File: src/rtl/regfile_writeback.sv
`default_nettype none
// regfile_writeback: arbitrates ALU and load results onto the register file write port.
// Loads wait in a DEPTH-entry FIFO; a younger ALU write to the same rd kills the buffered load.
module regfile_writeback #(
    parameter int n     = 32,
    parameter int DEPTH = 2
) (
    input  logic         clock,
    input  logic         nreset,
    input  logic         alu_valid,
    input  logic [4:0]   alu_rd,
    input  logic [n-1:0] alu_data,
    input  logic         ld_valid,
    output logic         ld_ready,
    input  logic [4:0]   ld_rd,
    input  logic [n-1:0] ld_data,
    output logic         regw,
    output logic [5:0]   regaddrW,
    output logic [n-1:0] wdata,
    output logic [31:0]  pend_mask
);

    localparam int PW = (DEPTH > 1) ? $clog2(DEPTH) : 1;
    localparam int CW = $clog2(DEPTH) + 1;

    logic [DEPTH-1:0] live;
    logic [4:0]       rd_q   [DEPTH];
    logic [n-1:0]     data_q [DEPTH];
    logic [PW-1:0]    head;
    logic [PW-1:0]    tail;
    logic [CW-1:0]    count;

    logic alu_acc;
    logic ld_acc;
    logic enq;
    logic not_empty;
    logic head_live;
    logic pop;

    function automatic logic [PW-1:0] bump(input logic [PW-1:0] p);
        if (p == PW'(DEPTH - 1)) begin
            bump = '0;
        end else begin
            bump = p + PW'(1);
        end
    endfunction

    assign ld_ready  = (count < CW'(DEPTH));
    assign alu_acc   = alu_valid && (alu_rd != 5'd0);
    assign ld_acc    = ld_valid && ld_ready;
    // A same-cycle ALU write to the same register makes the load stale before it lands.
    assign enq       = ld_acc && (ld_rd != 5'd0) && !(alu_acc && (ld_rd == alu_rd));
    assign not_empty = (count != '0);
    assign head_live = not_empty && live[head];
    // Killed heads drain every cycle; a live head drains only when the ALU leaves the port free.
    assign pop       = not_empty && (!live[head] || !alu_acc);

    always_comb begin
        pend_mask = '0;
        for (int i = 0; i < DEPTH; i++) begin
            if (live[i]) begin
                pend_mask[rd_q[i]] = 1'b1;
            end
        end
    end

    always_ff @(posedge clock or negedge nreset) begin
        if (!nreset) begin
            live     <= '0;
            head     <= '0;
            tail     <= '0;
            count    <= '0;
            regw     <= 1'b0;
            regaddrW <= '0;
            wdata    <= '0;
            for (int i = 0; i < DEPTH; i++) begin
                rd_q[i]   <= '0;
                data_q[i] <= '0;
            end
        end else begin
            if (alu_acc) begin
                regw     <= 1'b1;
                regaddrW <= {1'b0, alu_rd};
                wdata    <= alu_data;
            end else if (head_live) begin
                regw     <= 1'b1;
                regaddrW <= {1'b0, rd_q[head]};
                wdata    <= data_q[head];
            end else begin
                regw     <= 1'b0;
            end

            if (alu_acc) begin
                for (int i = 0; i < DEPTH; i++) begin
                    if (rd_q[i] == alu_rd) begin
                        live[i] <= 1'b0;
                    end
                end
            end

            if (pop) begin
                live[head] <= 1'b0;
                head       <= bump(head);
            end

            if (enq) begin
                live[tail]   <= 1'b1;
                rd_q[tail]   <= ld_rd;
                data_q[tail] <= ld_data;
                tail         <= bump(tail);
            end

            case ({enq, pop})
                2'b10:   count <= count + CW'(1);
                2'b01:   count <= count - CW'(1);
                default: count <= count;
            endcase
        end
    end

endmodule
`default_nettype wire

File: config.mk
export PLATFORM = asap7
export DESIGN_NAME = regfile_writeback
export DESIGN_NICKNAME = d
export VERILOG_FILES = /design/src/rtl/regfile_writeback.sv
export SDC_FILE = /design/constraint.sdc
export NUM_CORES = 1
export LEC_CHECK = 0
export ABC_AREA = 1
export CORE_UTILIZATION = 42
export CORNER = BC
export CTS_CLUSTER_DIAMETER = 15
export DETAILED_ROUTE_END_ITERATION = 8
export DONT_BUFFER_PORTS = 1
export GPL_TIMING_DRIVEN = 1
export PLACE_DENSITY_LB_ADDON = 0.1
export SLEW_MARGIN = 10
export SYNTH_ARGS = -nofsm -noshare
export SYNTH_HDL_FRONTEND = slang
export SYNTH_SLANG_ARGS = --single-unit
export TNS_END_PERCENT = 5
File: constraint.sdc
# times in ps, capacitances in fF
create_clock -name clock -period 245 [get_ports clock]
set_input_delay 49 -clock clock [delete_from_list [all_inputs] [get_ports clock]]
set_output_delay 49 -clock clock [all_outputs]
set_load 2 [all_outputs]
==> out/results.ini, run 1 <==
[sta]
maxSlewHeadroom=0.4011
holdWs_ps=0.7118
hold_viol=0
fmax_mhz=4211
fin_skew_ps=7.869
rsz0062_at_grt=false
setup_tns_ps=0
setup_viol=0
period_needed_ps=237.5
finalMaxSlewViolations=0
finalCritPeriodShare=0.9693
worst_pin_slew_ps=191.6

[floorplanning]
core_um2=246.1
pin_count=150
dieArea_um2=315.8
rows=58
dieHeight_um=17.77
die_w_um=17.77
floorplan.initialDensity=0.4245

[worst_setup_path]
critPathMaxFanout=8
path_class=flip-flop to primary output
path_cells=INVx2, AND3x2, AO22x1
cpMaxStageDelayCell=DFFASRHQNx1
cp_top_family=flip-flops
crit_required_ps=196
critical_path.max_stage_delay_ps=54
critPathArrivalTime_ps=188
worst-path-buf-inv=1
critPathCaptureType=primary output
worstSetupStartpointType=flip-flop

[power]
power_density_nw_per_um2=35000
peakVddDrop_v=0.01402
p_total_mw=4.458
leakage_nw=59.46

[drt]
wl_per_cell_um=2.123
drt-total-wl_um=2410
drc=0
via_per_inst=6.833
ant_nets=0
vias=7756
drt-pass1-iter-count=4
initialDrtViolationCount=169

[cells_and_area]
area_growth_pct=21.94
antenna_cells=0
fin_util=0.5177
drive_above_1_share=0.2424
final_nets=1084
final_cells=1135

[placed_design]
placedCellCount=964
numPortBuffers=0
globalplace.congestion=0.5738
hpwl_um=1649

[clock_tree]
htree_levels=4
path_clk_slew_ps=11
cts_buffer_depth=2
cts_sinks=118
cts_tree=built
insertion_delay_ps=65
cts_buffers=17
cts_root_buf=BUFx4

[synthesis]
synth.distinct_cells=24
syn_area_um2=104.5
yosysTopAreaCellShare=0.4282
synth_comb_area_leader=compound AO/OA/AOI/OAI gates
synth-compound-area-share=0.2819
yosys.area_share.adder=0
seq_area_frac_synth=0.4282
syn_inst=757
ys_ff_latch=118
synth.avg_cell_area_um2=0.1380
synth_area_leaders=DFFASRHQNx1 43%, OAI21x1 13%, AO21x1 6.3%, INVx1 5.5%, AND3x1 5.4%
synthSimpleGateAreaFrac=0.1636
synth_top_area_cell=DFFASRHQNx1
synth_xor_area_frac=0.02791
ys_warn_count=1

[global_route]
grt_pass1_wl_um=3828
grt_max_degree=119
overflow=0
grt_pass1_vias=7507
grt.total_usage=0.09317

[worst_hold_path]
min_path_type=input port to flip-flop

[job]
max_cap_viol_count=0

[status]
status=completed

state kept, by name, indices dropped and copies added, names as in the netlist:
| register | cells |
|---|---|
| live | 2 |
| rd_q | 10 |
| head | 1 |
| regaddrW | 5 |
| wdata | 32 |
| tail | 1 |
| regw | 1 |
| count | 2 |
| data_q | 64 |
stage by stage:
step	area, µm²	setup WS, ps
2_1_floorplan	109.6	6.036
3_3_place_gp	111.1	13.47
3_5_place_dp	111.1	12.43
4_1_cts	125.7	0.4338
5_1_grt	127.4	0.6363
6_report	127.4	7.527
power by group:
part	leakage (nW)	switching, mW	internal [mW]	total, mW
Combinational	41.0	1.29	0.873	2.16
Sequential	13.5	0.227	1.19	1.42
Clock	4.94	0.351	0.529	0.880
tightest hold or removal path, delay by kind of cell:
kind	cells	cell delay, ps
AOI/OAI and AO/OA	1	7
buffers and inverters	2	20
layer usage:
metal | up-vias | global-route usage | wire [µm]
M5 | 0 | 0.02802 | 94
M3 | 446 | 0.1821 | 1162
M6 | 0 | 0 | 0
M2 | 4345 | 0.2214 | 956
M7 | - | 0 | 0
M1 | 2852 | - | -
M4 | 113 | 0.02686 | 196
path summary, 6_finish.rpt:
kind                             start       endpoint  slack, ps  depth (start not counted)
max                            rd_q[0]  pend_mask[29]          8                          3
min                        ld_data[20]     data_q[52]        0.7                          3
max reg2reg                    live[0]       wdata[9]         15                          9
min reg2reg                  wdata[28]      wdata[28]         38                          1
max in group asynchronous       nreset        rd_q[4]        170                          2
min in group asynchronous       nreset     data_q[14]          8                          2
cell usage in the layout (no fill, tap or decap):
cell          instances
NOR3x1                5
AND3x1               59
INVx4                 2
AND2x2                5
BUFx3                21
BUFx2               129
AOI211x1              2
OAI21x1             115
NAND2x1              26
AOI21x1              41
AO21x1               75
NOR2x1               48
XOR2x1                2
AO22x1               32
TIELOx1               1
INVx3                 1
TIEHIx1             118
BUFx12                4
BUFx6f               11
AO221x1               1
AND3x2                6
XOR2x2               16
NAND2x2              22
NAND3x1               3
BUFx10               16
BUFx4                 1
INVx2                 5
INVx5                 5
BUFx8                 1
DFFASRHQNx1         118
INVx1               126
CKINVDCx5p33          2
repair_timing:
action                     in CTS  in global routing
setup endpoints to repair      31                 37
setup buffers                   4                  6
hold endpoints to repair      227                 24
hold buffers                  113                 16
Yosys cell counts, drive strengths merged:
library cell,number
AND2,5
AND3,65
AO21,75
AO22,32
AO221,1
AOI21,41
AOI211,2
BUF,48
DFFASRHQN,118
INV,131
NAND2,48
NAND3,3
NOR2,48
NOR3,5
OAI21,115
TIEHI,1
TIELO,1
XOR2,18
cell families (layout without fill, tap and decap cells):
family,Yosys count,in the layout
other cells,2,119
flops,118,118
buf+inv,179,324
simple gates,174,174
compound gates,266,266
xor+xnor,18,18
area by class of cell:
cell class                      count  area [µm²]
Fill cell                        1339       118.7
Multi-Input combinational cell    458       49.54
Sequential cell                   118       44.73
Timing Repair Buffer              161       12.95
Inverter                          131       5.803
Tie cell                          119       5.205
Clock buffer                       22       4.374
Tap cell                          116       3.383
Clock inverter                     10       1.400
Power figures use the tool's default switching activity.
==> run 2, diff against run 1 <==
Clock period 245 ps to 240 ps, I/O delays scaled along.
==> run 2 against run 1 <==
- total power rose by 1.6%
- global-route usage down 0.063 points
- combinational power rose by 4%
- critical path type unchanged
==> out/results.ini, run 2 (synthesis results as in run 1) <==
[cells_and_area]
final_nets=1090
area_growth_pct=22.47
largest_reg_flops=64
antenna_cells=0
layout_common_cells=130 x BUFx2, 125 x INVx1, 118 x DFFASRHQNx1, 118 x TIEHIx1, 115 x OAI21x1
nFillCells=1322
final_cell_area_um2=127.9
top_regs=data_q (64), wdata (32), rd_q (10)
layout_commonest_cell=BUFx2
drive_above_1_share=0.2624
regMostFlops=data_q

[drt]
drt-pass1-iter-count=4
drc=0
vias=7756
drt-total-wl_um=2391
ant_nets=0
wl_per_cell_um=2.096
via_per_inst=6.798
initialDrtViolationCount=164

[power]
internal-power_mw=2.620
switchingPower_mw=1.909
peakVddDrop_v=0.01120
power_frac_comb=0.495
power_density_nw_per_um2=35400
seq_power_share=0.319
p_clk_frac=0.187
leakage_nw=60.41
swShare=0.4215

[global_route]
overflow=0
grt_max_degree=119
grt_pass1_wl_um=3802
grt.total_usage=0.09254
grt_pass1_vias=7420

[floorplanning]
rows=58
die_w_um=17.77
core_um2=246.1
floorplan.initialDensity=0.4245
dieHeight_um=17.77
pin_count=150
dieArea_um2=315.8

[worst_setup_path]
critPathCaptureType=primary output
critPathArrivalTime_ps=190
path_class=flip-flop to primary output
reg2reg_depth=9
reg2reg_from=live[0]
critPathMaxFanout=6
rrSetupSlack_ps=12
worstSetupStartpointType=flip-flop
crit_required_ps=192
reg2reg_to=wdata[28]

[clock_tree]
cts_buffers=17
htree_levels=4
cts_tree=built
cts_buffer_depth=2
path_clk_slew_ps=12
cts_root_buf=BUFx4
insertion_delay_ps=61
cts_sinks=118

[worst_hold_path]
min_path_type=input port to flip-flop
holdPathEnd=data_q[7]
min_path_cells=3
hp-start=ld_data[7]

[sta]
setup_ws_ps=1.842
setup_viol=0
fin_skew_ps=3.549
finalCritPeriodShare=0.9923
finalMaxSlewViolations=0
fmax_mhz=4199
period_needed_ps=238.2
hold_viol=0
worst_pin_slew_ps=132.8
maxSlewHeadroom=0.5850
rsz0062_at_grt=true

[placed_design]
placed_area_um2=111.0
numPortBuffers=0
globalplace.congestion=0.5592
hpwl_um=1621
preCtsSetupSlack_ps=8.481

[status]
status=completed

[job]
max_cap_viol_count=0

-- run 2: changes by cell type in the layout (fill, tap and decap cells not counted), moves of 3 or more --
| cell | before | now |
|---|---|---|
| AND3x4 | 0 | 4 |
| AO22x2 | 0 | 10 |
| BUFx3 | 21 | 25 |
| AND3x1 | 59 | 54 |
| INVx3 | 1 | 4 |
| BUFx12 | 4 | 1 |
| AO22x1 | 32 | 22 |
-- run 2: how the worst max path moves through the flow --
stage	start	end	cells past startpoint
5_1_grt	rd_q[4]	pend_mask[22]	3
3_5_place_dp	ld_rd[2]	data_q[32]	9
6_report	rd_q[4]	pend_mask[22]	3
2_1_floorplan	alu_rd[4]	data_q[40]	10
4_1_cts	rd_q[4]	pend_mask[31]	3
3_3_place_gp	ld_rd[2]	data_q[46]	9
-- run 2: what timing repair did --
item | in CTS | in global routing
hold buffers | 119 | 12
cloned | 0 | 0
setup buffers | 8 | 4
endpoints found under the hold margin | 225 | 41
pin swaps | 0 | 7
endpoints found under the setup margin | 31 | 42
-- run 2: per-layer routing --
metal  GRT usage  vias to the layer above  wire length (µm)
M6             0                        0                 0
M7             0                        -                 0
M2        0.2224                     4329               945
M5       0.02562                        0                92
M4       0.02453                      108               190
M3        0.1822                      455              1163
M1             -                     2864                 -
-- run 2: stage by stage --
step	utilization	hold slack, ps	setup TNS (ps)	std cells	power [mW]
4_1_cts	0.5107	0.01876	-0.8921	1124	4.500
6_report	0.5199	1.517	0	1141	4.530
5_1_grt	0.5199	0.01747	-38.84	1141	4.703
3_5_place_dp	0.4512	38.05	0	965	3.516
2_1_floorplan	-	31.10	0	874	3.322
3_3_place_gp	0.4512	37.74	0	965	3.490
-- run 2: final cells by class --
class | count | area, µm² | area share
clock inverters | 12 | 1.094 | 0.008547
inverters | 131 | 5.817 | 0.04547
clock buffers | 20 | 3.951 | 0.03088
repair buffers | 167 | 13.59 | 0.1062
flip-flops and latches | 118 | 44.73 | 0.3496
multi-input cells | 458 | 50.17 | 0.3921
tie cells | 119 | 5.205 | 0.04068
well taps | 116 | 3.383 | 0.02644
-- run 2: critical path: stages, from the launching register on --
cell and delay, ps:
DFFASRHQNx1 57, INVx2 23, AND3x4 25, AO22x1 22
-- run 2: power by group through the flow --
stage,Combinational (mW),Sequential (mW),Clock (mW)
floorplan,1.88,1.45,0
global placement,2.01,1.48,0
detailed placement,2.03,1.48,0
CTS,2.20,1.45,0.855
global route,2.36,1.46,0.880
finish,2.24,1.44,0.846
